### config.mk
export PLATFORM = ihp-sg13g2
export DESIGN_NAME = ps_serializer
export DESIGN_NICKNAME = d
export VERILOG_FILES = /design/src/rtl/ps_serializer.sv
export SDC_FILE = /design/constraint.sdc
export NUM_CORES = 1
export LEC_CHECK = 0
export BUFFER_PORTS_ARGS = -buffer_cell sg13g2_buf_2
export CORE_AREA = 25 25 88 91
export DETAILED_ROUTE_END_ITERATION = 7
export DIE_AREA = 0 0 113 116
export HOLD_SLACK_MARGIN = 0.1
export RECOVER_POWER = 100
export SLEW_MARGIN = 20
export SYNTH_ARGS = -nofsm -noshare
export SYNTH_HDL_FRONTEND = slang
export SYNTH_SLANG_ARGS = --single-unit
### constraint.sdc
create_clock -name clk_32f -period 1.18 [get_ports clk_32f]
set_input_delay 0.354 -clock clk_32f [delete_from_list [all_inputs] [get_ports clk_32f]]
set_output_delay 0.354 -clock clk_32f [all_outputs]
set_load 0.03 [all_outputs]
### src/rtl/ps_serializer.sv
// Bit-rate parallel-to-serial transmitter: COMMA sync burst after reset, then
// MSB-first lane data with a valid/ready handshake and IDLE fill.
module ps_serializer #(
    parameter int              WIDTH      = 8,
    parameter int              LANES      = 1,
    parameter logic [WIDTH-1:0] COMMA     = 8'hBC,
    parameter logic [WIDTH-1:0] IDLE      = 8'h7C,
    parameter int              SYNC_WORDS = 4
) (
    input  logic                   clk_32f,
    input  logic                   reset,
    input  logic                   in_valid,
    input  logic [LANES*WIDTH-1:0] in_data,
    input  logic                   force_idle,
    output logic                   in_ready,
    output logic [LANES-1:0]       serial_out,
    output logic                   word_start,
    output logic                   sync_done
);

    localparam int CW = $clog2(WIDTH);
    localparam int SW = $clog2(SYNC_WORDS + 1);
    localparam logic [CW-1:0] LAST_BIT  = CW'(WIDTH - 1);
    localparam logic [SW-1:0] LAST_SYNC = SW'(SYNC_WORDS - 1);

    typedef enum logic {
        ST_SYNC,
        ST_RUN
    } state_t;

    state_t                        state;
    state_t                        next_state;
    logic [CW-1:0]                 cnt;
    logic [SW-1:0]                 sync_cnt;
    logic [LANES-1:0][WIDTH-1:0]   shreg;
    logic [LANES-1:0][WIDTH-1:0]   load_word;
    logic                          at_load;
    logic                          started;

    assign at_load = (cnt == LAST_BIT);

    always_ff @(posedge clk_32f) begin
        if (reset) state <= ST_SYNC;
        else       state <= next_state;
    end

    // The RUN transition coincides with the last COMMA load.
    always_comb begin
        next_state = state;
        in_ready   = 1'b0;
        load_word  = '0;
        if (state == ST_SYNC) begin
            for (int k = 0; k < LANES; k++) load_word[k] = COMMA;
            if (at_load && sync_cnt == LAST_SYNC) next_state = ST_RUN;
        end else begin
            in_ready = at_load && !force_idle && !reset;
            for (int k = 0; k < LANES; k++)
                load_word[k] = (!force_idle && in_valid) ? in_data[k*WIDTH +: WIDTH] : IDLE;
        end
    end

    always_ff @(posedge clk_32f) begin
        if (reset) begin
            cnt       <= LAST_BIT;
            sync_cnt  <= '0;
            shreg     <= '0;
            sync_done <= 1'b0;
            started   <= 1'b0;
        end else if (at_load) begin
            cnt     <= '0;
            shreg   <= load_word;
            started <= 1'b1;
            if (state == ST_SYNC) sync_cnt  <= sync_cnt + 1'b1;
            else                  sync_done <= 1'b1;
        end else begin
            cnt <= cnt + 1'b1;
            for (int k = 0; k < LANES; k++)
                shreg[k] <= {shreg[k][WIDTH-2:0], 1'b0};
        end
    end

    always_comb begin
        for (int k = 0; k < LANES; k++) serial_out[k] = shreg[k][WIDTH-1];
    end

    assign word_start = (cnt == '0) && started;

endmodule

# Yosys cells after proc, flatten, opt, wreduce, memory -nomap -nowiden
# Cells that the tools add are included.
dict set report word_totals {
  reg_bits 17
  wordCells 32
}
dict set report classes {
  eq_ne 2
  bitwise_logic 3
  reduce_logical 11
  add_sub_neg 2
  muxes 7
}
# op n
set ops {}
lappend ops {{$mux 8} 3}
lappend ops {{$add 3x1->3 const B} 2}
lappend ops {{$logic_and 1x1->1} 5}
lappend ops {{$reduce_and 2->1} 2}
lappend ops {{$reduce_or 4->1} 1}
lappend ops {{$eq 3x2->1 const B} 1}
lappend ops {{$eq 3x3->1 const B} 1}
lappend ops {{$logic_not 3->1} 1}
lappend ops {{$mux 1} 3}
lappend ops {{$mux 3} 1}
lappend ops {{$not 1->1} 3}
lappend ops {{$logic_not 1->1} 2}

# Logic depth before layout (Yosys ltp)
# Gate-level depths: netlist of run 1.
dict set report depth {
  ltp_word 5
  ltp_mapped 4
  mapped_depth_nobuf 3
}

# Worst setup path after synthesis of run 1
# OpenSTA, ideal clock, no wires.
dict set report synth_timing {
  path_kind {input to output}
  from {input reset}
  to {output in_ready}
  n_path_buf 1
  t_arrival_ns 0.934
  path_stages 2
  required_time_ns 0.826
  path_slack_ns -0.108
  path_cell_list {buf_1 > nor4_1}
}
dict set report synth_via {
  elab_chain_len 3
}
# item line
set synth_lines {}
lappend synth_lines {{from (decl)} 11} ;# input logic reset,
lappend synth_lines {{$logic_not 1->1} 56} ;# in_ready = at_load && !force_idle && !reset;
lappend synth_lines {{$logic_and 1x1->1} 56}
lappend synth_lines {{$mux 1} 52} ;# if (state == ST_SYNC) begin
lappend synth_lines {{to (decl)} 15} ;# output logic in_ready,
# Every way passes these cells.

# Final worst setup path of run 1
dict set report layout_timing {
  from {register cnt[2]}
  to {output in_ready}
}
dict set report layout_via {
  elab_chain_len 4
}
# item line
set layout_lines {}
lappend layout_lines {{from (decl)} 33} ;# logic [CW-1:0] cnt;
lappend layout_lines {{from (signal assigned)} 76} ;# cnt <= cnt + 1'b1;
lappend layout_lines {{$eq 3x3->1} 40} ;# assign at_load = (cnt == LAST_BIT);
lappend layout_lines {{$logic_and 1x1->1 (2 in series)} 56}
lappend layout_lines {{$mux 1} 52}
# Every way passes these cells.

==> tab_implementation.tex, run 1 <==
\begin{tabular}{lr}
\hline
Metric & Value \\
\hline
\multicolumn{2}{l}{\textbf{Floorplanning}} \\
\quad DIE AREA & 13110 µm² \\
\quad Die W & 113 µm \\
\quad Starting density of the core & 34.80\% \\
\quad Std-Cell Core Area & between 4000 and 5000 µm² \\
\quad Num rows & 17 \\
\quad Tapcell count & 0 \\
\quad Top-Level Pins & 16 \\
\quad Die span in y & 116 µm \\
\multicolumn{2}{l}{\textbf{Timing}} \\
\quad Min Clock Period, post-route & 1.155 ns \\
\quad Number of max-slew violations in the final report & 0 \\
\quad Unrepaired setup endpoints after global routing & true \\
\quad Worst Tran Pin Value & 0.2071 ns \\
\quad Pins over their fanout limit & 0 \\
\quad Share of the clock period used by the worst path & 97.91\% \\
\quad Layout Skew & 0.006748 ns \\
\quad Maximum clock frequency & a little under 900 MHz \\
\quad Final setup violating endpoints & 0 \\
\quad Hold Fails Final Rpt & 0 \\
\quad Relative slew slack & between 90\% and 100\% \\
\quad Setup TNS & 0 ns \\
\multicolumn{2}{l}{\textbf{Yosys}} \\
\quad Number of different library cells in the post-synthesis netlist & 20 \\
\quad Most used flip-flop cell after synthesis & sg13g2\_dfrbpq\_1 \\
\quad Post-Syn Area & 1395 µm² \\
\quad Average cell area after synthesis & 17.89 µm² \\
\quad Mapped Cells & 78 \\
\quad Synth warn & 1 \\
\quad Number of storage elements in the synthesis netlist & 17 \\
\quad Share of the yosys chip area belonging to registers & 59.69\% \\
\multicolumn{2}{l}{\textbf{Cells and area}} \\
\quad Post-layout nets & 134 \\
\quad Area occupied by multi-input gates & between 400 and 500 µm² \\
\quad Sequential cell area & 840.1 µm² \\
\quad Commonest cells after routing, fill and taps aside & sg13g2\_buf\_2, sg13g2\_tiehi, sg13g2\_dfrbpq\_1, sg13g2\_buf\_1, sg13g2\_nor2\_1 \\
\quad Share of layout cells above drive strength 1 & 19.51\% \\
\quad N\_diodes & 0 \\
\quad Post-Route Utilization & 43.85\% \\
\quad Total non-filler cell area in the finished layout & 1758 µm² \\
\quad Post-synthesis to final-layout area growth & 26.01\% \\
\quad Number of filler instances in the final layout & 257 \\
\multicolumn{2}{l}{\textbf{Clock network}} \\
\quad CTS clk-pin slew, worst paths & 0.05 ns \\
\quad Number of buffers created by CTS & 5 \\
\quad Clk sink count & 17 \\
\quad Bufs on Longest Clock Path & 2 \\
\quad Hold\_buf cts & 0 \\
\quad Clock tree root driver cell & sg13g2\_buf\_2 \\
\quad Number of H-tree levels & 2 \\
\quad Clock latency at the later pin of the worst-skew pair & 0.19 ns \\
\quad Clock tree from TritonCTS & built \\
\multicolumn{2}{l}{\textbf{Drt}} \\
\quad Number of antenna-violating nets in the routed design & 0 \\
\quad Drc violations & 0 \\
\quad First-pass iteration count of the detailed router & 4 \\
\quad Detail-routed net length per standard cell & about 21 µm \\
\quad Iteration-0 DRC count of the detailed router & between 60 and 70 \\
\quad Post-Route WL & 2586 µm \\
\quad Vias per cell & approximately 5.3 \\
\quad Via count of the routed design & between 600 and 700 \\
\multicolumn{2}{l}{\textbf{Global routing}} \\
\quad Residual overflow from global routing & 0 \\
\quad Number of global-route vias before repair & 643 \\
\quad Initial antenna violation count & 0 \\
\quad Global-route wire length before repair & 4096 µm \\
\quad Overall Global Routing Usage & 3.053\% \\
\quad Largest net degree at the start of global routing & 9 \\
\multicolumn{2}{l}{\textbf{Critical path}} \\
\quad Register-to-register setup slack & 0.05 ns \\
\quad Maximum fanout along the worst path & 5 \\
\quad WP data arrival & 0.80 ns \\
\quad Sort of element at the start of the critical path & register \\
\quad WP data required & around 0.83 ns \\
\quad R2R Path End & shreg[1]\$\_SDFF\_PP0\_ \\
\quad Type of the worst setup path & register to output pin \\
\quad Sort of element at the end of the critical path & output pin \\
\quad Source of the worst register-to-register timing path & cnt[0]\$\_SDFF\_PP1\_ \\
\quad Number of cells on the worst reg-to-reg path & 6 \\
\multicolumn{2}{l}{\textbf{Min path}} \\
\quad Class of the tightest hold or removal check & register to register \\
\quad Hold Path End & shreg[1]\$\_SDFF\_PP0\_ \\
\quad Number of cells traversed by the worst hold path & 2 \\
\quad Min-Delay Startpoint & shreg[0]\$\_SDFF\_PP0\_ \\
\multicolumn{2}{l}{\textbf{Placement}} \\
\quad Last weighted congestion value of the routability-driven placer & 0.4762 \\
\quad Port buffer count & 15 \\
\quad Detailed Place HPWL & 1887 µm \\
\quad Placement Cell Area & 1658 µm² \\
\multicolumn{2}{l}{\textbf{Pwr}} \\
\quad Power per unit of standard cell area & 671.2 nW/µm² \\
\quad Leakage power of the design & approximately 0.14 µW \\
\quad Max IR drop VDD & 2.922 mV \\
\multicolumn{2}{l}{\textbf{Outcome}} \\
\quad Status & complete, no violations \\
\multicolumn{2}{l}{\textbf{Flow run}} \\
\quad Count of max-cap constraint violations & 0 \\
\hline
\end{tabular}
worst max path at each step:
stage	startpoint	slack [ns]	endpoint
5_1_grt	cnt[2]$_SDFF_PP1_	-0.06	in_ready
3_3_place_gp	force_idle	0.11	in_ready
6_report	cnt[2]$_SDFF_PP1_	0.02	in_ready
2_1_floorplan	reset	0.06	in_ready
4_1_cts	cnt[2]$_SDFF_PP1_	-0.001	in_ready
3_5_place_dp	force_idle	0.10	in_ready
power by group:
group	internal, µW	switching (µW)	total [µW]
Sequential	829	15.8	845
Combinational	45.1	67.9	113
Clock	91.7	131	223
Total	966	214	1180
worst max-delay path, cell delays in order (launching register included):
cell,delay (ns)
sg13g2_dfrbpq_2,0.22
sg13g2_nand3_1,0.13
sg13g2_nor4_2,0.12
sg13g2_buf_4,0.15
layout make-up:
| class | count | area share (%) |
|---|---|---|
| timing repair buffer | 24 | 11.56 |
| clock buffer | 5 | 2.580 |
| inverter | 6 | 1.961 |
| multi-input combinational | 51 | 28.17 |
| clock inverter | 3 | 0.9288 |
| sequential | 17 | 47.78 |
| tie | 17 | 7.018 |
synthesized netlist by cell type, types with 2 or more instances:
library cell / instances / area share (%)
sg13g2_o21ai_1: 8 / 5.2
sg13g2_nand2_1: 5 / 2.6
sg13g2_dfrbpq_1: 17 / 60
sg13g2_mux2_1: 2 / 2.6
sg13g2_inv_1: 6 / 2.3
sg13g2_buf_1: 2 / 1.0
sg13g2_nor4_1: 3 / 2.3
sg13g2_nand3_1: 2 / 1.3
sg13g2_nor3_1: 5 / 3.3
sg13g2_nor2b_1: 2 / 1.3
sg13g2_a21oi_1: 7 / 4.6
sg13g2_nand4_1: 3 / 2.3
sg13g2_nor2_1: 9 / 4.7
cells by family after synthesis:
group	count (synthesis)	share of synthesized area, %
buffers and inverters	9	5.072
and+or+nand+nor	33	21.33
muxes	2	2.601
DFF	17	59.69
xor gates and xnor gates	1	1.040
other	1	0.5202
AOI/OAI and AO/OA	15	9.753
sequential cells by signal (all words and copies together), names as in the netlist:
| name | count |
|---|---|
| cnt | 3 |
| shreg | 8 |
| started | 1 |
| state | 1 |
| sync_cnt | 3 |
| sync_done | 1 |
what timing repair did:
item | CTS | global route
gates cloned | 0 | 0
setup buffers | 4 | 0
pin swaps | 1 | 1
gates resized for setup | 5 | 1
setup endpoints to repair | 1 | 3
routing by layer:
metal   up-vias  wire length (µm)  global-route usage, %
Metal3       12               931                  4.087
Metal2      288              1611                  8.579
Metal4        0                42                      0
Metal1      353                 -                      -
Metal5        -                 0                      0
stage by stage:
stage / cells / worst slack, ns / power [µW] / hold slack, ns
finish: 123 / 0.02463 / 1180 / 0.2998
global route: 123 / -0.06348 / 1238 / 0.3082
CTS: 123 / -0.001074 / 1190 / 0.3040
detailed placement: 111 / 0.1007 / 958.3 / 0.2883
global placement: 111 / 0.1115 / 954.9 / 0.2836
floorplan: 94 / 0.06145 / 927.5 / 0.2632
(Power assumes the default switching activity.)
==> inputs of run 2 (changes only) <==
Settings changed: ABC_AREA from default to 1, SLEW_MARGIN 20 to default.
==> tab_implementation.tex, run 2 <==
\begin{tabular}{lr}
\hline
Metric & Value \\
\hline
\multicolumn{2}{l}{\textbf{Yosys}} \\
\quad Library cell with the highest instance count after synthesis & sg13g2\_dfrbpq\_1 \\
\quad Most used flip-flop cell after synthesis & sg13g2\_dfrbpq\_1 \\
\quad Library cell occupying the most area in the post-synthesis netlist & sg13g2\_dfrbpq\_1 \\
\quad Portion of synthesized cell area occupied by the leading cell type & 61.78\% (+2.1 points) \\
\quad Fraction of synthesized area in multiplexers & 0\% (-2.6 points) \\
\quad Combinational family with the most area after synthesis & simple AND/OR/NAND/NOR gates \\
\quad Share of the yosys chip area belonging to registers & 61.78\% (+2.1 points) \\
\quad Synth warn & 1 (unchanged) \\
\quad Number of storage elements in the synthesis netlist & 17 (unchanged) \\
\quad Number of different library cells in the post-synthesis netlist & 17 (-15\%) \\
\quad Fraction of the mapped netlist area in simple logic gates & 22.34\% (+1.0 points) \\
\quad Post-Syn Area & 1348 µm² (-3.4\%) \\
\quad Area share of xor/xnor cells in the synthesized design & 1.077\% (+0.036 points) \\
\quad Synth top cells by count & sg13g2\_dfrbpq\_1, sg13g2\_nor2\_1, sg13g2\_nand2\_1 \\
\quad Share of the synthesized area in compound gates (AO/OA/AOI/OAI) & 10.09\% (+0.34 points) \\
\quad Mapped Cells & 81 (+3.8\%) \\
\quad Leading cell types by total area after synthesis & sg13g2\_dfrbpq\_1, sg13g2\_nor2\_1, sg13g2\_nand2\_1, sg13g2\_o21ai\_1, sg13g2\_a21oi\_1 \\
\quad Average cell area after synthesis & 16.64 µm² (-7.0\%) \\
\multicolumn{2}{l}{\textbf{Min path}} \\
\quad Class of the tightest hold or removal check & register to register \\
\multicolumn{2}{l}{\textbf{Timing}} \\
\quad Final setup violating endpoints & 0 (unchanged) \\
\quad Pins over their fanout limit & 0 (unchanged) \\
\quad Unrepaired setup endpoints after global routing & true \\
\quad Setup WS post-layout & 0.03089 ns (+0.006266 ns) \\
\quad Hold Fails Final Rpt & 0 (unchanged) \\
\quad Worst Tran Pin Value & 0.1657 ns (-0.04140 ns) \\
\quad Number of max-slew violations in the final report & 0 (unchanged) \\
\quad Min Clock Period, post-route & 1.149 ns (-0.006266 ns) \\
\quad Share of the clock period used by the worst path & 97.38\% (-0.53 points) \\
\quad Maximum clock frequency & 870.2 MHz (+0.55\%) \\
\quad Layout Skew & 0.006479 ns (-0.0002694 ns) \\
\quad Relative slew slack & 93.39\% (+1.7 points) \\
\quad Worst Hold Slack & 0.3009 ns (+0.001086 ns) \\
\multicolumn{2}{l}{\textbf{Cells and area}} \\
\quad Most frequent standard cell in the layout excluding fill and tap cells & sg13g2\_buf\_2 \\
\quad Max reg flops & 8 (unchanged) \\
\quad Post-synthesis to final-layout area growth & 32.44\% \\
\quad N\_diodes & 0 (unchanged) \\
\quad Post-layout nets & 142 (+6.0\%) \\
\quad Final cell count without fillers & 131 (+6.5\%) \\
\quad Regs by FF count & shreg: 8 flops, cnt: 3 flops, sync\_cnt: 3 flops \\
\quad Commonest cells after routing, fill and taps aside & sg13g2\_buf\_2, sg13g2\_tiehi, sg13g2\_nor2\_1, sg13g2\_dfrbpq\_1, sg13g2\_buf\_1 \\
\quad Share of layout cells above drive strength 1 & 24.43\% (+4.9 points) \\
\quad Most flops, register & shreg \\
\multicolumn{2}{l}{\textbf{Outcome}} \\
\quad Status & complete, no violations \\
\multicolumn{2}{l}{\textbf{Critical path}} \\
\quad Critical Path, Cell by Cell & nand2\_2 -> nor3\_2 -> inv\_2 -> nor3\_2 -> buf\_8 \\
\quad Highest-delay cell along the critical path & sg13g2\_dfrbpq\_2 \\
\quad WP data required & 0.83 ns (about the same) \\
\quad Sort of element at the end of the critical path & output pin \\
\quad Most frequent cell on the critical path & sg13g2\_nor3\_2 \\
\quad Type of the worst setup path & register to output pin \\
\quad Slowest stage delay, CP & 0.20 ns (-0.02 ns) \\
\quad Buf+Inv Stages, Crit Path & 2 (+1) \\
\quad Sort of element at the start of the critical path & register \\
\quad Maximum fanout along the worst path & 2 (-3) \\
\quad WP data arrival & 0.80 ns (about the same) \\
\quad Kind of cell adding the most delay to the critical path & simple AND/OR/NAND/NOR gates \\
\multicolumn{2}{l}{\textbf{Pwr}} \\
\quad Max IR drop VDD & 4.052 mV (+39\%) \\
\quad Power per unit of standard cell area & 645.6 nW/µm² (-3.8\%) \\
\quad Power Total & 1153 µW (-2.3\%) \\
\quad Leakage power of the design & 0.1426 µW (-1.4\%) \\
\multicolumn{2}{l}{\textbf{Drt}} \\
\quad Metal4 WL post-DR & 21 µm (-50\%) \\
\quad First-pass iteration count of the detailed router & 4 (unchanged) \\
\quad Drc violations & 0 (unchanged) \\
\quad Detail-routed net length per standard cell & 18.31 µm (-13\%) \\
\quad Vias per cell & 4.542 (-14\%) \\
\quad Metal3 wire length & 992 µm (+6.6\%) \\
\quad Number of antenna-violating nets in the routed design & 0 (unchanged) \\
\quad Iteration-0 DRC count of the detailed router & 22 (-65\%) \\
\quad Post-Route WL & 2398 µm (-7.3\%) \\
\quad WL Metal2 & 1384 µm (-14\%) \\
\quad Via count of the routed design & 595 (-8.9\%) \\
\multicolumn{2}{l}{\textbf{Global routing}} \\
\quad Number of global-route vias before repair & 651 (+1.2\%) \\
\quad Largest net degree at the start of global routing & 9 (unchanged) \\
\quad Residual overflow from global routing & 0 (unchanged) \\
\quad Global-route wire length before repair & 3859 µm (-5.8\%) \\
\quad Overall Global Routing Usage & 2.755\% (-0.30 points) \\
\quad Initial antenna violation count & 0 (unchanged) \\
\multicolumn{2}{l}{\textbf{Floorplanning}} \\
\quad Die W & 113 µm (unchanged) \\
\quad Num rows & 17 (unchanged) \\
\quad Std-Cell Core Area & 4010 µm² (unchanged) \\
\quad DIE AREA & 13110 µm² (unchanged) \\
\quad Die span in y & 116 µm (unchanged) \\
\quad Tapcell count & 0 (unchanged) \\
\quad Top-Level Pins & 16 (unchanged) \\
\quad Starting density of the core & 33.62\% (-1.2 points) \\
\multicolumn{2}{l}{\textbf{Clock network}} \\
\quad Clock tree root driver cell & sg13g2\_buf\_2 \\
\quad Clk sink count & 17 (unchanged) \\
\quad Bufs on Longest Clock Path & 2 (unchanged) \\
\quad CTS clk-pin slew, worst paths & 0.06 ns (about the same) \\
\quad Clock tree from TritonCTS & built \\
\quad Number of H-tree levels & 2 (unchanged) \\
\quad Clock latency at the later pin of the worst-skew pair & 0.18 ns (about the same) \\
\quad Hold\_buf cts & 0 (unchanged) \\
\quad Number of buffers created by CTS & 5 (unchanged) \\
\multicolumn{2}{l}{\textbf{Placement}} \\
\quad Last weighted congestion value of the routability-driven placer & 0.5058 (+6.2\%) \\
\quad Port buffer count & 15 (unchanged) \\
\quad Worst slack after detailed placement & 0.1107 ns (+0.01005 ns) \\
\quad Detailed Place HPWL & 1807 µm (-4.2\%) \\
\quad Number of instances in the placed design & 116 (+4.5\%) \\
\multicolumn{2}{l}{\textbf{Flow run}} \\
\quad Count of max-cap constraint violations & 0 (unchanged) \\
\hline
\end{tabular}
## run 2: cell count changes after synthesis, sizes merged
| cell | change |
|---|---|
| nand2 | +7 |
| nor4 | -2 |
| nand4 | -3 |
| mux2 | -2 |
| inv | +3 |
| nand3 | -1 |
| and3 | -1 |
| nand3b | -1 |
| and4 | -1 |
| nor3 | -1 |
| buf | -2 |
| nor2 | +7 |
## run 2: cells by family after synthesis
logic type | Yosys count
AND/OR/NAND/NOR | 37
flip-flops | 17
AO/OA/AOI/OAI | 15
buffers and inverters | 10
XOR/XNOR | 1
other | 1
## run 2: metrics by stage
stage / util (%) / instance area (µm²) / setup TNS [ns]
final: 44.52 / 1785 / 0
after CTS: 43.80 / 1756 / -0.03085
after detailed placement: 40.81 / 1637 / 0
after floorplan: - / 1471 / 0
after global placement: 40.81 / 1637 / 0
after global routing: 44.52 / 1785 / -0.08047
## run 2: tightest hold or removal path: stages, from the launching register on
cell and delay [ns]:
sg13g2_dfrbpq_1 0.19, sg13g2_inv_1 0.03, sg13g2_a21oi_1 0.05
## run 2: repair_timing
action	CTS	global route
endpoints found under the setup margin	1	2
cloned	0	0
gates resized for setup	6	3
setup buffers	4	3
pin swaps	3	3
## run 2: path summary, 6_finish.rpt
path / endpoint / from / cells after the start / slack (ns)
hold reg to reg: sync_done$_SDFFE_PP0P_ / sync_done$_SDFFE_PP0P_ / 2 / 0.30
setup reg to reg: shreg[3]$_SDFF_PP0_ / cnt[0]$_SDFF_PP1_ / 7 / 0.23
setup / recovery: in_ready / cnt[0]$_SDFF_PP1_ / 5 / 0.03
hold / removal: sync_done$_SDFFE_PP0P_ / sync_done$_SDFFE_PP0P_ / 2 / 0.30
## run 2: routing by layer
layer,up-vias,track usage (%),part of all wire (%)
Metal1,351,-,-
Metal2,240,6.857,58
Metal3,4,4.395,41
Metal4,0,0,0.88
Metal5,-,0,0
## run 2: where the power goes
group / total, µW / internal, µW / switching, µW
Clock: 216 / 91.6 / 125
Combinational: 103 / 42.3 / 60.3
Sequential: 833 / 821 / 12.4
Total: 1150 / 955 / 197
## run 2: final cells by class
type,count,area (µm²)
clock inverters,3,16.33
clock buffers,5,45.36
multi-input cells,53,466.3
flip-flops and latches,17,838.3
repair buffers,27,237.7
fillers,263,2224
tie cells,17,123.4
inverters,9,58.06
==> inputs of run 3 (changes only) <==
Settings changed: CELL_PAD_IN_SITES_DETAIL_PLACEMENT from default to 0, CELL_PAD_IN_SITES_GLOBAL_PLACEMENT from default to 2, CORE_AREA 25 25 88 91 to default, CORE_MARGIN from default to 25, CORE_UTILIZATION from default to 34, DIE_AREA 0 0 113 116 to default, PLACE_DENSITY_LB_ADDON from default to 0.1.
==> tab_implementation.tex, run 3 (synthesis gave the netlist of run 2 again) <==
\begin{tabular}{lr}
\hline
Metric & Value \\
\hline
\multicolumn{2}{l}{\textbf{Outcome}} \\
\quad Status & complete, but fails checks \\
\quad Violations in the final reports & negative setup slack \\
\multicolumn{2}{l}{\textbf{Floorplanning}} \\
\quad Die W & 113.0 µm (about the same) \\
\quad DIE AREA & 12760 µm² (-2.6\%) \\
\quad Std-Cell Core Area & 3774 µm² (-5.9\%) \\
\quad Die span in y & 113.0 µm (-2.6\%) \\
\quad Starting density of the core & 35.72\% (+2.1 points) \\
\quad Num rows & 16 (-1) \\
\quad Tapcell count & 0 (unchanged) \\
\quad Top-Level Pins & 16 (unchanged) \\
\multicolumn{2}{l}{\textbf{Global routing}} \\
\quad Largest net degree at the start of global routing & 8 (-1) \\
\quad Global-route wire length before repair & 3592 µm (-6.9\%) \\
\quad Number of global-route vias before repair & 628 (-3.5\%) \\
\quad Initial antenna violation count & 0 (unchanged) \\
\quad Residual overflow from global routing & 0 (unchanged) \\
\quad Overall Global Routing Usage & 2.853\% (+0.098 points) \\
\multicolumn{2}{l}{\textbf{Clock network}} \\
\quad Clock latency at the later pin of the worst-skew pair & 0.19 ns (about the same) \\
\quad Clk sink count & 17 (unchanged) \\
\quad CTS clk-pin slew, worst paths & 0.05 ns (about the same) \\
\quad Clock tree from TritonCTS & built \\
\quad Bufs on Longest Clock Path & 2 (unchanged) \\
\quad Number of buffers created by CTS & 5 (unchanged) \\
\quad Clock tree root driver cell & sg13g2\_buf\_2 \\
\quad Number of H-tree levels & 2 (unchanged) \\
\multicolumn{2}{l}{\textbf{Cells and area}} \\
\quad Number of filler instances in the final layout & 237 (-9.9\%) \\
\quad N\_diodes & 0 (unchanged) \\
\quad Share of layout cells above drive strength 1 & 23.62\% (-0.81 points) \\
\quad Most frequent standard cell in the layout excluding fill and tap cells & sg13g2\_buf\_2 \\
\quad Post-synthesis to final-layout area growth & 29.74\% \\
\quad Total non-filler cell area in the finished layout & 1749 µm² (-2.0\%) \\
\quad Post-Route Utilization & 46.35\% (+1.8 points) \\
\quad Commonest cells after routing, fill and taps aside & sg13g2\_buf\_2, sg13g2\_tiehi, sg13g2\_nor2\_1, sg13g2\_dfrbpq\_1, sg13g2\_inv\_1 \\
\quad Max reg flops & 8 (unchanged) \\
\quad Regs by FF count & shreg: 8 flops, cnt: 3 flops, sync\_cnt: 3 flops \\
\quad Most flops, register & shreg \\
\quad Post-layout nets & 138 (-2.8\%) \\
\multicolumn{2}{l}{\textbf{Critical path}} \\
\quad WP data required & 0.83 ns (about the same) \\
\quad Sort of element at the end of the critical path & output pin \\
\quad Sort of element at the start of the critical path & register \\
\quad Register-to-register setup slack & 0.22 ns (about the same) \\
\quad Type of the worst setup path & register to output pin \\
\quad Number of cells on the worst reg-to-reg path & 8 (+1) \\
\quad R2R Path End & sync\_cnt[2]\$\_SDFFE\_PP0P\_ \\
\quad Source of the worst register-to-register timing path & cnt[1]\$\_SDFF\_PP1\_ \\
\quad WP data arrival & 0.85 ns (+0.05 ns) \\
\quad Maximum fanout along the worst path & 3 (+1) \\
\multicolumn{2}{l}{\textbf{Timing}} \\
\quad Maximum clock frequency & 830.3 MHz (-4.6\%) \\
\quad Worst Tran Pin Value & 0.1815 ns (+0.01583 ns) \\
\quad Setup WS post-layout & -0.02432 ns (-0.05521 ns) \\
\quad Final setup violating endpoints & 1 (+1) \\
\quad Unrepaired setup endpoints after global routing & true \\
\quad Hold Fails Final Rpt & 0 (unchanged) \\
\quad Min Clock Period, post-route & 1.204 ns (+0.05521 ns) \\
\quad Share of the clock period used by the worst path & 102.1\% (+4.7 points) \\
\quad Number of max-slew violations in the final report & 0 (unchanged) \\
\quad Pins over their fanout limit & 0 (unchanged) \\
\quad Layout Skew & 0.004725 ns (-0.001753 ns) \\
\quad Relative slew slack & 92.76\% (-0.63 points) \\
\multicolumn{2}{l}{\textbf{Drt}} \\
\quad Via count of the routed design & 553 (-7.1\%) \\
\quad First-pass iteration count of the detailed router & 2 (-2) \\
\quad Iteration-0 DRC count of the detailed router & 25 (+14\%) \\
\quad Drc violations & 0 (unchanged) \\
\quad Number of antenna-violating nets in the routed design & 0 (unchanged) \\
\quad Vias per cell & 4.354 (-4.1\%) \\
\quad Post-Route WL & 2275 µm (-5.1\%) \\
\quad Detail-routed net length per standard cell & 17.91 µm (-2.1\%) \\
\multicolumn{2}{l}{\textbf{Pwr}} \\
\quad Net Sw Frac & 16.99\% (-0.15 points) \\
\quad Power per unit of standard cell area & 655.6 nW/µm² (+1.6\%) \\
\quad Net switching power & 194.8 µW (-1.4\%) \\
\quad Max IR drop VDD & 3.406 mV (-16\%) \\
\quad Relative contribution of combinational cells to total power & 8.3\% (-0.6 points) \\
\quad Power Total & 1147 µW (-0.51\%) \\
\quad Power share of the clock group & 19.0\% (+0.2 points) \\
\quad Power Internal & 951.8 µW (-0.33\%) \\
\quad Leakage power of the design & 0.1320 µW (-7.4\%) \\
\quad Sequential Power Share & 72.7\% (+0.4 points) \\
\multicolumn{2}{l}{\textbf{Min path}} \\
\quad Hold Path End & sync\_done\$\_SDFFE\_PP0P\_ \\
\quad Number of cells traversed by the worst hold path & 2 (unchanged) \\
\quad Min-Delay Startpoint & sync\_done\$\_SDFFE\_PP0P\_ \\
\quad Class of the tightest hold or removal check & register to register \\
\multicolumn{2}{l}{\textbf{Placement}} \\
\quad Detailed Place HPWL & 1746 µm (-3.4\%) \\
\quad Placement Cell Area & 1637 µm² (unchanged) \\
\quad Port buffer count & 15 (unchanged) \\
\quad Last weighted congestion value of the routability-driven placer & 0.4991 (-1.3\%) \\
\multicolumn{2}{l}{\textbf{Flow run}} \\
\quad Count of max-cap constraint violations & 0 (unchanged) \\
\hline
\end{tabular}
[run 3: area by class of cell]
cell class	instances	area [µm²]	area share, %
inverters	9	50.80	2.905
clock buffers	5	45.36	2.593
flip-flops and latches	17	838.3	47.93
multi-input cells	53	466.3	26.66
tie cells	17	123.4	7.054
repair buffers	23	208.7	11.93
clock inverters	3	16.33	0.9336
[run 3: timing repair]
item | in CTS | in global routing
hold buffers | 0 | 0
setup buffers | 0 | 3
pin swaps | 0 | 3
setup endpoints to repair | 1 | 1
resized for setup | 5 | 1
[run 3: worst max-delay path, stage by stage (launching register included)]
cell and delay, ns:
sg13g2_dfrbpq_2 0.21, sg13g2_nand2_2 0.06, sg13g2_nor3_2 0.12, sg13g2_inv_2 0.05, sg13g2_nor3_2 0.12, sg13g2_buf_8 0.11
[run 3: how the worst max path moves through the flow]
stage / startpoint / end / cells after the start
6_report: cnt[1]$_SDFF_PP1_ / in_ready / 5
5_1_grt: cnt[1]$_SDFF_PP1_ / in_ready / 5
4_1_cts: cnt[0]$_SDFF_PP1_ / in_ready / 5
3_5_place_dp: cnt[0]$_SDFF_PP1_ / in_ready / 5
3_3_place_gp: cnt[0]$_SDFF_PP1_ / in_ready / 5
2_1_floorplan: cnt[0]$_SDFF_PP1_ / in_ready / 4
[run 3: through the flow]
stage	instances	setup WS [ns]	setup TNS (ns)	hold WS [ns]
after floorplan	97	0.09097	0	0.2730
after global placement	116	0.1203	0	0.2815
after detailed placement	116	0.1006	0	0.2868
after CTS	124	-0.04259	-0.04259	0.3035
after global routing	127	-0.1288	-0.1288	0.3158
final	127	-0.02432	-0.02432	0.2971
[run 3: power groups by stage]
stage	clock network [µW]	registers (µW)	logic, µW
detailed placement	0	842	88.8
global placement	0	842	89.6
global route	258	834	108
floorplan	0	842	56.2
CTS	230	833	90.3
finish	218	833	95.0
[run 3: layer usage]
layer   share of wire, %  wire [µm]  up-vias  global-route usage, %
Metal5                 0          0        -                      0
Metal4              0.26          6        0                      0
Metal3                45       1029        2                  4.918
Metal2                54       1239      206                  6.682
Metal1                 -          -      345                      -
